### config.mk
export PLATFORM = asap7
export DESIGN_NAME = hazard_stall_ctrl
export DESIGN_NICKNAME = d
export VERILOG_FILES = /design/src/rtl/hazard_stall_ctrl.sv
export SDC_FILE = /design/constraint.sdc
export NUM_CORES = 1
export LEC_CHECK = 0
export BUFFER_PORTS_ARGS = -buffer_cell BUFx4_ASAP7_75t_R
export CORE_ASPECT_RATIO = 0.5
export CORE_MARGIN = 2.5
export CORE_UTILIZATION = 52
export CORNER = TC
export CTS_CLUSTER_SIZE = 10
export DETAILED_ROUTE_END_ITERATION = 10
export PLACE_DENSITY = 0.8
export SETUP_SLACK_MARGIN = 5.0
export SLEW_MARGIN = 20
export SYNTH_ARGS = -nofsm -noshare
export SYNTH_HDL_FRONTEND = slang
export SYNTH_SLANG_ARGS = --single-unit
### constraint.sdc
# times in ps, capacitances in fF
create_clock -name i_clk -period 465 [get_ports i_clk]
set_input_delay 93 -clock i_clk [delete_from_list [all_inputs] [get_ports i_clk]]
set_output_delay 93 -clock i_clk [all_outputs]
set_load 3 [all_outputs]
### src/rtl/hazard_stall_ctrl.sv
// ---------------------------------------------------------------------------
// hazard_stall_ctrl
//   Stall/flush controller for the 5-stage core. It handles the hazards that
//   EX forwarding cannot cover:
//   - load-use: freeze PC and IF/ID, and inject an ID/EX bubble;
//   - slow data memory: hold the whole pipeline until dmem ready, and abort
//     after TIMEOUT wait cycles;
//   - taken branch: flush IF/ID and ID/EX.
//   It also keeps a saturating stall-cycle counter and a sticky timeout flag.
//
// Ports
//   i_clk, i_rst_n      clock, async active-low reset
//   i_ifid_rs1/rs2      source regs of the instruction in ID
//   i_idex_rd           dest reg of the instruction in EX
//   i_idex_memread      EX instruction is a load
//   i_exmem_memread     MEM-stage load
//   i_exmem_memwrite    MEM-stage store
//   i_dmem_ready        data memory completes its access this cycle
//   i_branch_taken      EX resolved a taken branch/jump
//   o_pc_write          PC update enable
//   o_ifid_write        IF/ID enable
//   o_idex_bubble       load NOP into ID/EX
//   o_ifid_flush        load NOP into IF/ID
//   o_exmem_hold        freeze EX/MEM, MEM/WB, ID/EX
//   o_stall_count       cycles with pc_write low (saturating)
//   o_mem_err           sticky memory-timeout flag
// ---------------------------------------------------------------------------
module hazard_stall_ctrl #(
  parameter int REG_WIDTH = 5,
  parameter int CNT_WIDTH = 16,
  parameter int TIMEOUT   = 16
) (
  input  logic                 i_clk,
  input  logic                 i_rst_n,
  input  logic [REG_WIDTH-1:0] i_ifid_rs1,
  input  logic [REG_WIDTH-1:0] i_ifid_rs2,
  input  logic [REG_WIDTH-1:0] i_idex_rd,
  input  logic                 i_idex_memread,
  input  logic                 i_exmem_memread,
  input  logic                 i_exmem_memwrite,
  input  logic                 i_dmem_ready,
  input  logic                 i_branch_taken,
  output logic                 o_pc_write,
  output logic                 o_ifid_write,
  output logic                 o_idex_bubble,
  output logic                 o_ifid_flush,
  output logic                 o_exmem_hold,
  output logic [CNT_WIDTH-1:0] o_stall_count,
  output logic                 o_mem_err
);

  localparam int WC_W = (TIMEOUT > 1) ? $clog2(TIMEOUT) : 1;
  localparam logic [WC_W-1:0] WC_LAST = WC_W'(TIMEOUT - 1);

  typedef enum logic [1:0] {RUN, MEM_WAIT, ABORT} state_t;

  state_t               r_state, w_state_nxt;
  logic [WC_W-1:0]      r_wait_cnt, w_wait_cnt_nxt;
  logic                 r_mem_err, w_mem_err_nxt;
  logic [CNT_WIDTH-1:0] r_stall_cnt;

  logic w_mem_acc, w_lu, w_hold;
  logic w_pc_write, w_ifid_write, w_idex_bubble, w_ifid_flush, w_exmem_hold;

  assign w_mem_acc = i_exmem_memread | i_exmem_memwrite;
  assign w_lu      = i_idex_memread && (i_idex_rd != '0) &&
                     ((i_idex_rd == i_ifid_rs1) || (i_idex_rd == i_ifid_rs2));
  // ABORT lets the timed-out access retire, even if it still looks pending.
  assign w_hold    = (r_state != ABORT) && w_mem_acc && !i_dmem_ready;

  // -------------------------------------------------------------------------
  // FSM
  // -------------------------------------------------------------------------
  always_ff @(posedge i_clk or negedge i_rst_n) begin
    if (!i_rst_n) begin
      r_state    <= RUN;
      r_wait_cnt <= '0;
      r_mem_err  <= 1'b0;
    end else begin
      r_state    <= w_state_nxt;
      r_wait_cnt <= w_wait_cnt_nxt;
      r_mem_err  <= w_mem_err_nxt;
    end
  end

  always_comb begin
    w_state_nxt    = r_state;
    w_wait_cnt_nxt = r_wait_cnt;
    w_mem_err_nxt  = r_mem_err;
    case (r_state)
      RUN: begin
        if (w_mem_acc && !i_dmem_ready) begin
          w_state_nxt    = MEM_WAIT;
          w_wait_cnt_nxt = '0;
        end
      end
      MEM_WAIT: begin
        if (i_dmem_ready) begin
          w_state_nxt = RUN;
        end else if (r_wait_cnt == WC_LAST) begin
          w_state_nxt   = ABORT;
          w_mem_err_nxt = 1'b1;
        end else begin
          w_wait_cnt_nxt = r_wait_cnt + 1'b1;
        end
      end
      ABORT:   w_state_nxt = RUN;
      default: w_state_nxt = RUN;
    endcase
  end

  // -------------------------------------------------------------------------
  // Output rules, in priority order: hold, branch, load-use, default.
  // Reset forces a safe "squash everything" pattern asynchronously.
  // -------------------------------------------------------------------------
  always_comb begin
    w_pc_write    = 1'b1;
    w_ifid_write  = 1'b1;
    w_idex_bubble = 1'b0;
    w_ifid_flush  = 1'b0;
    w_exmem_hold  = 1'b0;
    if (!i_rst_n) begin
      w_pc_write    = 1'b0;
      w_ifid_write  = 1'b0;
      w_idex_bubble = 1'b1;
      w_ifid_flush  = 1'b1;
    end else if (w_hold) begin
      // Branch and load-use wait: EX is frozen, so their inputs stay put.
      w_exmem_hold  = 1'b1;
      w_pc_write    = 1'b0;
      w_ifid_write  = 1'b0;
    end else if (i_branch_taken) begin
      // The dependent instruction is squashed, so load-use does not matter.
      w_ifid_flush  = 1'b1;
      w_idex_bubble = 1'b1;
    end else if (w_lu) begin
      w_pc_write    = 1'b0;
      w_ifid_write  = 1'b0;
      w_idex_bubble = 1'b1;
    end
  end

  // -------------------------------------------------------------------------
  // Saturating stall counter
  // -------------------------------------------------------------------------
  always_ff @(posedge i_clk or negedge i_rst_n) begin
    if (!i_rst_n)
      r_stall_cnt <= '0;
    else if (!w_pc_write && (r_stall_cnt != '1))
      r_stall_cnt <= r_stall_cnt + 1'b1;
  end

  assign o_pc_write    = w_pc_write;
  assign o_ifid_write  = w_ifid_write;
  assign o_idex_bubble = w_idex_bubble;
  assign o_ifid_flush  = w_ifid_flush;
  assign o_exmem_hold  = w_exmem_hold;
  assign o_stall_count = r_stall_cnt;
  assign o_mem_err     = r_mem_err;

endmodule

==> reports/results.ini <==
[global_routing]
grt.busiest_layer=M3
grt_use_m3_pct=8.02
grt_max_degree=28
overflow=0
gr-usage-all-layers_pct=3.95
grt_use_m2_pct=6.70
grt_pass1_vias=1339
grt_pass1_wl_um=643
gr-usage-m4_pct=2.84

[cells_and_area]
post-route-util_pct=74.3
final_cell_mix=BUFx4 (43), INVx1 (26), DFFASRHQNx1 (23), TIEHIx1 (23), XOR2x2 (10)
drive_gt1_share_pct=38.2
multi_input_area_sq_um=9.30
final_common_cell=BUFx4
nFillCells=175
area_growth_pct=32.1
fin_nets=222
seq_area_sq_um=8.72
diodes=0

[routing]
drt-vias-per-instance=6.14
drc=0
vias=1405
first_pass_iters=2
drt-total-wl_um=408
drtIter0Drc=17
antenna_left=0
wl_per_cell_um=1.78

[clocking]
cts_sinks=23
clkTransAtPathRegs_ps=40
clockRootBuffer=BUFx2
cts_buffers=3
cts_resized=0
cts_setup_buffers=0
cts_tree=built
clock_path_buffers=2
clkLatencyLatePin_ps=50
htreeDepth=1
hold_buffers=0

[status]
outcome=finished, final reports clean

[sta]
skew_ps=4.90
slew_viol_final=0
final-setup-viol-count=0
fin_crit_sh_pct=82.8
worst_pin_slew_ps=69.2
hold_viol_final=0
relSlewSlack_pct=78.4
period_minus_slack_ps=385
fmax_mhz=2600
rsz0062_at_grt=false
setup-tns-final_ps=0
fin_ws_ps=80.0

[pwr]
p_leak_nw=18.2
power.total_mw=0.238
powerDensity_nw_per_um2=9190
ir_drop_uv=2150

[yosys]
synth_cells=134
synth_area_sq_um=19.6
yosysTopAreaCellShare_pct=44.6
ys_seq_area_share_pct=44.6
syn_avg_cell_area_sq_um=0.146
yosysWarnings=1
synth_seq_cells=23
yosysTopAreaCell=DFFASRHQNx1
synth_area_leaders=DFFASRHQNx1 (45%), XOR2x2 (8.2%), INVx1 (5.8%), XNOR2x1 (5.4%), OAI21x1 (3.6%)
synth.distinct_cells=25

[worst_setup_path]
crit_required_ps=372
cp.arrival_ps=292
r2r_end=o_stall_count[6]
cp-start-kind=input port
reg2regPathDepth=6
critPathKind=input port to output port
crit_path_end_kind=output port
cp_max_fo=5
rrSetupSlack_ps=107
r2r-start=o_stall_count[1]

[placed_design]
place_ws_ps=74.4
dpl.hpwl_um=352
io_buffers=43
gp_congestion=0.513

[die]
core_area_sq_um=34.8
fp.dieW_um=13.7
die-area_sq_um=128
die_h_um=9.34
initial_utilization_pct=56.3
io_pins=44
rows=15

[flow_run]
maxCapViolCount=0

[hold_path]
hp-class=input port to asynchronous set/reset pin

## per-layer routing
metal,part of all wire (%),wire (um)
M2,28,113
M3,50,204
M4,14,57
M5,7.8,32
M6,0,0
M7,0,0
## flip-flops by register name, summed over array words and instances, names as in the netlist
name,cells
r_wait_cnt,4
r_state,2
o_mem_err,1
o_stall_count,16
## cells by family (layout without fill, tap and decap cells)
family / after synthesis / in the layout / share of synthesized area [%]
and+or+nand+nor: 41 / 41 / 20.3
AOI/OAI and AO/OA: 19 / 19 / 10.4
other: 1 / 23 / 0.224
DFF: 23 / 23 / 44.6
buffers and inverters: 30 / 73 / 7.68
xor gates and xnor gates: 20 / 20 / 16.8
## cell usage after synthesis
master       count
INVx1           26
DFFASRHQNx1     23
XOR2x2          10
AO21x1           6
NOR2x1           6
OAI21x1          6
OR3x1            6
XNOR2x1          6
AND3x1           5
OR4x1            5
OR5x1            5
AND2x2           4
OR2x2            4
XNOR2x2          4
BUFx2            3
OA21x2           3
AO32x1           2
NAND2x1          2
OR4x2            2
AO33x2           1
AOI21x1          1
BUFx6f           1
NAND3x1          1
OR5x2            1
TIEHIx1          1
## layout make-up
class                           instances  area share (%)
Tie cell                               23            3.89
Timing Repair Buffer                   43            17.0
Tap cell                               30            3.38
Multi-Input combinational cell         80            36.0
Inverter                               26            4.40
Clock buffer                            4            1.64
Sequential cell                        23            33.7
## power by group
part | leakage, nW | internal [mW] | switching [mW]
Sequential | 3.88 | 0.0754 | 0.0209
Clock | 0.512 | 0.0157 | 0.0182
Combinational | 13.8 | 0.0573 | 0.0501
Total | 18.2 | 0.148 | 0.0892
## metrics by stage
step           area, sq um  instances  hold slack, ps
2_1_floorplan         20.5        156            61.0
3_3_place_gp          25.4        225            63.8
3_5_place_dp          25.4        225            64.0
4_1_cts               25.9        229            45.3
5_1_grt               25.9        229            43.3
6_report              25.9        229            42.0
## how the worst max path moves through the flow
| stage | from | end | depth (start not counted) |
|---|---|---|---|
| final | i_idex_rd[2] | o_ifid_write | 6 |
| after global routing | i_idex_rd[2] | o_pc_write | 6 |
| after CTS | i_idex_rd[2] | o_pc_write | 6 |
| after detailed placement | i_idex_rd[4] | o_stall_count[4] | 7 |
| after global placement | i_idex_rd[4] | o_stall_count[4] | 7 |
| after floorplan | i_ifid_rs2[4] | o_pc_write | 6 |
## worst max-delay path, stage by stage
cell and delay (ps):
BUFx4 24, OR5x1 54, NAND3x1 22, AO21x1 21, AND3x1 40, BUFx4 37
Power figures use the tool's default switching activity.
